File: src/rtl/pet_pkg.sv
// Shared definitions for the pet input controller: button FSM encoding and
// default timing constants for a 50 MHz clock.
package pet_pkg;

    typedef enum logic [1:0] {
        BTN_ARMED  = 2'd0,
        BTN_HELD   = 2'd1,
        BTN_LOCKED = 2'd2
    } btn_state_t;

    localparam int DEF_DEB_CYC  = 1_000_000;
    localparam int DEF_LONG_CYC = 250_000_000;
    localparam int DEF_COOL_CYC = 50_000_000;

endpackage

File: src/rtl/debounce.sv
// One input channel: 2-flop synchronizer, optional inversion, debounced level,
// registered rise pulse, and an idle flag (released and quiet for DEB_CYC cycles).
module debounce #(
    parameter int DEB_CYC = 1_000_000,
    parameter bit INVERT  = 1'b0
) (
    input  logic clk,
    input  logic rst,
    input  logic raw,
    output logic level,
    output logic rise,
    output logic idle
);
    localparam int CW = $clog2(DEB_CYC + 1);

    logic          sync1;
    logic          sync2;
    logic          active;
    logic [CW-1:0] cnt;
    logic [CW-1:0] quiet;

    assign active = sync2 ^ INVERT;
    assign idle   = (quiet == CW'(DEB_CYC));

    always_ff @(posedge clk) begin
        if (rst) begin
            sync1 <= 1'b0;
            sync2 <= 1'b0;
            cnt   <= '0;
            quiet <= '0;
            level <= 1'b0;
            rise  <= 1'b0;
        end else begin
            sync1 <= raw;
            sync2 <= sync1;
            rise  <= 1'b0;
            if (active != level) begin
                if (cnt == CW'(DEB_CYC - 1)) begin
                    level <= active;
                    rise  <= active;
                    cnt   <= '0;
                end else begin
                    cnt <= cnt + 1'b1;
                end
            end else begin
                cnt <= '0;
            end
            // Idle only counts once the synchronizer shows a settled release.
            if (active || level) begin
                quiet <= '0;
            end else if (quiet != CW'(DEB_CYC)) begin
                quiet <= quiet + 1'b1;
            end
        end
    end

endmodule

File: src/rtl/pet_input_ctrl.sv
// Debounced button/sensor front end: one-shot press pulses, a long-press test
// pulse, a light-to-dark pulse and a rate-limited proximity pulse.
module pet_input_ctrl
    import pet_pkg::*;
#(
    parameter int DEB_CYC  = DEF_DEB_CYC,
    parameter int LONG_CYC = DEF_LONG_CYC,
    parameter int COOL_CYC = DEF_COOL_CYC
) (
    input  logic clk,
    input  logic rst,
    input  logic btn_feed_n,
    input  logic btn_heal_n,
    input  logic btn_sel_n,
    input  logic btn_test_n,
    input  logic light_raw,
    input  logic echo_near,
    output logic feeding,
    output logic healing,
    output logic change_state,
    output logic test,
    output logic light_out,
    output logic echo_sig
);
    localparam int HW = $clog2(LONG_CYC + 1);
    localparam int CCW = $clog2(COOL_CYC + 1);

    // Button index: 0 feed, 1 heal, 2 select, 3 test.
    logic [3:0] btn_raw;
    logic [3:0] btn_lvl;
    logic [3:0] btn_rise;
    logic [3:0] btn_idle;
    logic [3:0] press;
    logic       light_lvl, light_rise, light_idle;
    logic       echo_lvl, echo_rise, echo_idle;
    logic       unused;

    btn_state_t state     [4];
    btn_state_t state_nxt [4];

    logic [HW-1:0]  hold;
    logic           test_q;
    logic [CCW-1:0] cool;

    assign btn_raw = {btn_test_n, btn_sel_n, btn_heal_n, btn_feed_n};
    assign unused  = ^{light_lvl, light_idle, echo_lvl, echo_idle};

    for (genvar i = 0; i < 4; i++) begin : g_btn
        debounce #(.DEB_CYC(DEB_CYC), .INVERT(1'b1)) u_deb (
            .clk(clk), .rst(rst), .raw(btn_raw[i]),
            .level(btn_lvl[i]), .rise(btn_rise[i]), .idle(btn_idle[i])
        );
    end

    debounce #(.DEB_CYC(DEB_CYC), .INVERT(1'b0)) u_light (
        .clk(clk), .rst(rst), .raw(light_raw),
        .level(light_lvl), .rise(light_rise), .idle(light_idle)
    );

    debounce #(.DEB_CYC(DEB_CYC), .INVERT(1'b0)) u_echo (
        .clk(clk), .rst(rst), .raw(echo_near),
        .level(echo_lvl), .rise(echo_rise), .idle(echo_idle)
    );

    always_ff @(posedge clk) begin
        for (int i = 0; i < 4; i++) begin
            state[i] <= rst ? BTN_LOCKED : state_nxt[i];
        end
    end

    // LOCKED leaves only after a confirmed release, so a press held through reset is ignored.
    always_comb begin
        press = '0;
        for (int i = 0; i < 4; i++) begin
            state_nxt[i] = state[i];
            case (state[i])
                BTN_ARMED: begin
                    if (btn_rise[i]) begin
                        state_nxt[i] = BTN_HELD;
                        press[i]     = 1'b1;
                    end
                end
                BTN_HELD:   if (!btn_lvl[i]) state_nxt[i] = BTN_ARMED;
                BTN_LOCKED: if (btn_idle[i]) state_nxt[i] = BTN_ARMED;
                default:    state_nxt[i] = BTN_LOCKED;
            endcase
        end
    end

    // The press cycle counts as the first hold cycle; the count saturates at LONG_CYC.
    always_ff @(posedge clk) begin
        if (rst) begin
            hold   <= '0;
            test_q <= 1'b0;
        end else begin
            test_q <= 1'b0;
            if (press[3]) begin
                hold   <= HW'(1);
                test_q <= (LONG_CYC == 1);
            end else if (state[3] == BTN_HELD && btn_lvl[3]) begin
                if (hold != HW'(LONG_CYC)) begin
                    hold   <= hold + 1'b1;
                    test_q <= (hold == HW'(LONG_CYC - 1));
                end
            end else begin
                hold <= '0;
            end
        end
    end

    always_ff @(posedge clk) begin
        if (rst) begin
            cool <= '0;
        end else if (echo_sig) begin
            cool <= CCW'(COOL_CYC);
        end else if (cool != '0) begin
            cool <= cool - 1'b1;
        end
    end

    assign feeding      = press[0];
    assign healing      = press[1];
    assign change_state = press[2];
    assign test         = test_q;
    assign light_out    = light_rise;
    assign echo_sig     = echo_rise && (cool == '0);

endmodule

File: config.mk
export PLATFORM = asap7
export DESIGN_NAME = pet_input_ctrl
export DESIGN_NICKNAME = d
export VERILOG_FILES = /design/src/rtl/pet_pkg.sv /design/src/rtl/debounce.sv /design/src/rtl/pet_input_ctrl.sv
export SDC_FILE = /design/constraint.sdc
export NUM_CORES = 1
export LEC_CHECK = 0
export BUFFER_PORTS_ARGS = -buffer_cell BUFx4_ASAP7_75t_R
export CAP_MARGIN = 20
export CORE_MARGIN = 2.5
export CORE_UTILIZATION = 68
export CORNER = WC
export CTS_CLUSTER_DIAMETER = 8
export DETAILED_ROUTE_END_ITERATION = 8
export PLACE_DENSITY = 0.9
export SLEW_MARGIN = 20
export SYNTH_ARGS = -nofsm -noshare
export SYNTH_HDL_FRONTEND = slang
export SYNTH_HIERARCHICAL = 1
export SYNTH_MINIMUM_KEEP_SIZE = 0
export SYNTH_SLANG_ARGS = --single-unit
export TNS_END_PERCENT = 50
File: constraint.sdc
# times in ps, capacitances in fF
create_clock -name clk -period 1270 [get_ports clk]
set_clock_uncertainty 20 [all_clocks]
set_input_delay 254 -clock clk [delete_from_list [all_inputs] [get_ports clk]]
set_output_delay 254 -clock clk [all_outputs]
set_load 2 [all_outputs]
==> impl_metrics.env, run 1 <==
export IMPL_io_buffers=13
export IMPL_cp_top_family="simple AND/OR/NAND/NOR gates"
export IMPL_setup_viol=0
export IMPL_ys_warn_count=38
export IMPL_layout_nets=1537
export IMPL_die_w_microns=22.4
export IMPL_area_growth_pct=3.42
export IMPL_cts_tree="done"
export IMPL_drv_slew=0
export IMPL_start_util_pct=69.6
export IMPL_fin_setup_tns_ps=0
export IMPL_ir_drop_uv=1110
export IMPL_die_area_sq_um=501
export IMPL_dp_hpwl_microns=2140
export IMPL_syn_nets=1555
export IMPL_power_uw=489
export IMPL_synth_area_per_cell_sq_um=0.133
export IMPL_tightestPinTransition_ps=238
export IMPL_antenna_cells=0
export IMPL_worstPathCellList="AND5x1 > AND4x2 > AND3x1 > BUFx4"
export IMPL_m2_length_microns=1270
export IMPL_critPathKind="reg -> out"
export IMPL_wirelength_microns=3120
export IMPL_drt_iter0_markers=345
export IMPL_cp_data_arrival_time_ps=559
export IMPL_place_area_sq_um=204
export IMPL_max_stage_delay_ps=107
export IMPL_dr_wl_m3_microns=1590
export IMPL_place_congestion=0.529
export IMPL_wl_per_cell_microns=1.86
export IMPL_die_y_microns=22.4
export IMPL_hold_class="reg -> reg"
export IMPL_groute_usage_overall_pct=7.21
export IMPL_drc=0
export IMPL_cap_violations=0
export IMPL_grt_first_pass_wirelength_microns=5300
export IMPL_critPathBufInv=1
export IMPL_fmax_mhz=1200
export IMPL_grt_max_degree=32
export IMPL_first_pass_iters=6
export IMPL_post_route_period_util_pct=65.6
export IMPL_rows=63
export IMPL_start_kind="flop"
export IMPL_cts_setup_buffers=0
export IMPL_clk_pin_slew_worst_paths_ps=22
export IMPL_fin_cells=1673
export IMPL_drive_gt1_share_pct=19.8
export IMPL_cts_sinks=287
export IMPL_cp_max_fo=8
export IMPL_placed_cells=1615
export IMPL_dp_slack_ps=531
export IMPL_numCtsBuffers=36
export IMPL_cts_resized=0
export IMPL_clockBufferDepth=3
export IMPL_cts_root_buf="BUFx4"
export IMPL_wl_m4_microns=204
export IMPL_slowest_stage="DFFHQNx1"
export IMPL_postRouteAntennaNets=0
export IMPL_syn_area_sq_um=205
export IMPL_outcome="finished clean"
export IMPL_rsz0062_at_grt="no"
export IMPL_pin_count=14
export IMPL_p_leak_nw=2530
export IMPL_final_area_sq_um=212
export IMPL_fin_ws_ps=437
export IMPL_ctsHtreeMaxLevel=2
export IMPL_vias=13430
export IMPL_grt_remaining_overflow=0
export IMPL_core_area_sq_um=295
export IMPL_critPathCaptureType="primary output"
export IMPL_synth_cells=1547
export IMPL_cp_required_ps=996
export IMPL_grt_pass1_vias=12382
export IMPL_avgViaCountPerCell=8.03
export IMPL_cts_hold_buf=0
export IMPL_power_density_mw_per_mm2=2300
export IMPL_period_minus_slack_ps=833
export IMPL_slew_headroom_pct=25.6
export IMPL_finalHoldViolCount=0
export IMPL_worst_skew_pair_late_latency_ps=134
[power breakdown]
group	total, mW	leakage, nW	switching [mW]	internal, mW
clock	0.161	145	0.0708	0.0902
sequential	0.239	732	0.0104	0.228
combinational	0.0893	1650	0.0456	0.0421
total	0.489	2530	0.127	0.360
[cells in the final DEF, fill, tap and decap left out, types with 4 or more instances in the layout]
cell type,count
DFFHQNx1,287
INVx1,171
AND3x1,153
OR3x1,114
NAND2x1,100
AND4x1,98
OR4x1,94
AND2x2,56
NOR2x1,49
OAI21x1,47
AO21x1,37
OR2x2,36
AO31x2,34
BUFx8,32
OA21x2,27
XOR2x2,22
AND5x1,21
XNOR2x2,21
BUFx4,18
NOR3x1,17
OA211x2,16
AOI21x1,16
OR5x1,16
BUFx4f,12
AOI211x1,11
BUFx2,9
NAND3x1,6
OR5x2,6
OR2x4,4
OR4x2,4
OA31x2,4
[flip-flops by register name (all words and copies together) (netlist names)]
register           cells
g_btn.u_deb/cnt       80
g_btn.u_deb/quiet     80
hold                  28
cool                  26
u_echo/cnt            20
u_light/cnt           20
state                  8
g_btn.u_deb/level      4
g_btn.u_deb/rise       4
g_btn.u_deb/sync1      4
g_btn.u_deb/sync2      4
test                   1
u_echo/active          1
u_echo/level           1
u_echo/rise            1
u_echo/sync1           1
u_light/active         1
u_light/level          1
u_light/rise           1
u_light/sync1          1
[worst reg2reg max path: cells and delay by family (launching register included)]
kind	cells	stage delay, ps
AOI/OAI and AO/OA	1	23
DFF	1	107
and+or+nand+nor	4	383
[cell type report]
type	count	area [sq um]
Multi-Input combinational cell	1017	108
Sequential cell	287	83.7
Fill cell	1330	82.5
Clock buffer	56	8.06
Inverter	171	7.48
Tap cell	126	3.67
Timing Repair Buffer	16	1.63
[per-layer routing]
metal,track usage (%),share of wire (%),vias up
M7,0,0,-
M1,-,-,5462
M2,16.8,41,7323
M4,1.45,6.5,64
M5,1.09,1.7,0
M6,0,0,0
M3,15.3,51,581
[final timing paths]
check,start,end,slack (ps),depth (start not counted)
setup / recovery,cool[1],echo_sig,437,4
hold / removal,g_btn[1].u_deb/sync1,g_btn[1].u_deb/sync2,51,1
setup reg to reg,cool[1],cool[19],706,5
hold reg to reg,g_btn[1].u_deb/sync1,g_btn[1].u_deb/sync2,51,1
[stage by stage]
step / utilization (%) / hold slack [ps]
after global placement: 69.2 / 52.0
after global routing: 72.0 / 54.0
after CTS: 71.9 / 52.1
after detailed placement: 69.2 / 52.1
after floorplan: - / 50.2
final: 72.0 / 51.0
Note: power is estimated with default switching activity, not from simulation.
==> inputs of run 2 (changes only) <==
Settings changed: ABC_AREA from default to 1, CORE_UTILIZATION 68 to 58, PLACE_DENSITY 0.9 to 0.82.
Clock period 1270 ps to 720 ps, I/O delays scaled along.
==> impl_metrics.env, run 2 <==
export IMPL_reg_top3="g_btn.u_deb/cnt (80), g_btn.u_deb/quiet (80), hold (28)"
export IMPL_drv_slew=0
export IMPL_hp_start="light_raw"
export IMPL_cts_setup_buffers=0
export IMPL_ys_warn_count=38
export IMPL_post_route_period_util_pct=93.1
export IMPL_drive_gt1_share_pct=18.3
export IMPL_io_buffers=13
export IMPL_power_density_mw_per_mm2=3730
export IMPL_cts_resized=0
export IMPL_cts_tree="done"
export IMPL_r2r_slack_ps=158
export IMPL_max_stage_delay_ps=120
export IMPL_busiest_layer="M2"
export IMPL_multi_input_area_sq_um=146
export IMPL_cts_root_buf="BUFx4"
export IMPL_antenna_cells=0
export IMPL_rsz0062_at_grt="no"
export IMPL_wirelength_microns=3530
export IMPL_swShare_pct=28.5
export IMPL_drc=0
export IMPL_reg2reg_to="cool[2]"
export IMPL_vias=14926
export IMPL_fin_cells=2235
export IMPL_n_fill_cell=2070
export IMPL_wl_per_cell_microns=1.58
export IMPL_synth_cells=2021
export IMPL_die_w_microns=25.7
export IMPL_final_common_cell="NOR2x1"
export IMPL_crit_reg2reg_launch="cool[0]"
export IMPL_first_pass_iters=4
export IMPL_fmax_mhz=1490
export IMPL_p_seq_share_pct=42.5
export IMPL_use_m2_pct=14.9
export IMPL_critPathKind="reg -> out"
export IMPL_outcome="finished clean"
export IMPL_finalHoldViolCount=0
export IMPL_setup_viol=0
export IMPL_use_m3_pct=13.7
export IMPL_p_int_uw=695
export IMPL_postRouteAntennaNets=0
export IMPL_rows=75
export IMPL_ir_drop_uv=2130
export IMPL_start_util_pct=59.5
export IMPL_tightestPinTransition_ps=217
export IMPL_place_congestion=0.552
export IMPL_cp_required_ps=556
export IMPL_worstPathCellList="AND4x1 > AND2x2 > AND2x2 > AND4x1 > BUFx4"
export IMPL_min_path_cells=2
export IMPL_period_minus_slack_ps=670
export IMPL_p_leak_nw=3020
export IMPL_power_switching_uw=278
export IMPL_cts_sinks=287
export IMPL_cp_data_arrival_time_ps=506
export IMPL_critPathCaptureType="primary output"
export IMPL_pwr_share_clk_pct=35.7
export IMPL_layout_common_cells="NOR2x1 (322), NAND2x1 (318), INVx1 (295)"
export IMPL_cts_hold_buf=0
export IMPL_grt_remaining_overflow=0
export IMPL_pin_count=14
export IMPL_avgViaCountPerCell=6.68
export IMPL_placed_cells=2158
export IMPL_start_kind="flop"
export IMPL_syn_area_sq_um=248
export IMPL_cap_violations=0
export IMPL_numCtsBuffers=38
export IMPL_clockBufferDepth=3
export IMPL_whs_endpoint="u_light/sync1"
export IMPL_layout_nets=2066
export IMPL_reg2regPathDepth=8
export IMPL_cp_max_fo=6
export IMPL_slew_headroom_pct=32.3
export IMPL_die_y_microns=25.7
export IMPL_clk_pin_slew_worst_paths_ps=22
export IMPL_hold_class="in -> reg"
export IMPL_die_area_sq_um=659
export IMPL_drt_iter0_markers=241
export IMPL_syn_nets=2029
export IMPL_register_area_sq_um=83.7
export IMPL_synth_area_per_cell_sq_um=0.123
export IMPL_grt_first_pass_wirelength_microns=6190
export IMPL_groute_usage_overall_pct=6.49
export IMPL_fin_setup_tns_ps=0
export IMPL_grt_pass1_vias=14549
export IMPL_grt_max_degree=32
export IMPL_area_growth_pct=5.69
export IMPL_gr_usage_m4_pct=1.21
export IMPL_dp_hpwl_microns=2660
export IMPL_slowest_stage="DFFHQNx1"
export IMPL_ctsHtreeMaxLevel=2
export IMPL_core_area_sq_um=417
export IMPL_combPwrFrac_pct=21.8
export IMPL_worst_skew_pair_late_latency_ps=144
==> run 2: cell count changes in the layout (fill, tap and decap cells not counted), sizes merged, moves of 64 or more <==
cell   delta
NOR2    +313
NAND2   +259
INV     +144
AOI21   +103
OR3      -96
OR4      -94
AND4     -64
NAND3    +64
==> run 2: how the worst max path moves through the flow <==
stage / from / endpoint / cells after the start
detailed placement: rst / g_btn[1].u_deb/cnt[19] / 6
CTS: cool[0] / echo_sig / 7
finish: cool[16] / echo_sig / 5
global placement: rst / g_btn[1].u_deb/cnt[19] / 6
floorplan: cool[0] / echo_sig / 6
global route: cool[0] / echo_sig / 7
==> run 2: worst max-delay path: cells and delay by family, from the launching register on <==
| kind | cells | cell delay (ps) |
|---|---|---|
| buffers and inverters | 1 | 39 |
| flip-flops | 1 | 120 |
| AND/OR/NAND/NOR | 4 | 205 |
==> run 2: stage by stage <==
step / util, % / power, mW / area [sq um] / hold WS, ps / setup WS (ps)
after floorplan: - / 0.619 / 248 / 50.2 / 216
after global placement: 60.1 / 0.628 / 250 / 52.4 / 147
after detailed placement: 60.1 / 0.631 / 250 / 52.4 / 141
after CTS: 62.6 / 0.974 / 261 / 15.5 / 3.28
after global routing: 62.8 / 1.01 / 262 / 8.79 / 20.5
final: 62.8 / 0.975 / 262 / 25.0 / 49.8
==> run 2: power by group through the flow <==
stage | clock [mW] | sequential (mW) | combinational, mW
after floorplan | 0 | 0.425 | 0.194
after global placement | 0 | 0.427 | 0.201
after detailed placement | 0 | 0.428 | 0.204
after CTS | 0.354 | 0.415 | 0.205
after global routing | 0.367 | 0.416 | 0.225
final | 0.348 | 0.415 | 0.213
==> run 2: area by class of cell <==
cell class | count | area share, %
sequential | 287 | 32.0
clock buffer | 66 | 3.99
multi-input combinational | 1386 | 55.7
timing repair buffer | 31 | 1.09
tap | 150 | 1.67
clock inverter | 1 | 0.0278
inverter | 314 | 5.53
==> run 2: metal layers <==
metal | up-vias | wire (microns) | share of wire (%)
M7 | - | 0 | 0
M5 | 0 | 82 | 2.3
M1 | 6403 | - | -
M4 | 71 | 194 | 5.5
M6 | 0 | 0 | 0
M3 | 411 | 1800 | 51
M2 | 8041 | 1460 | 41
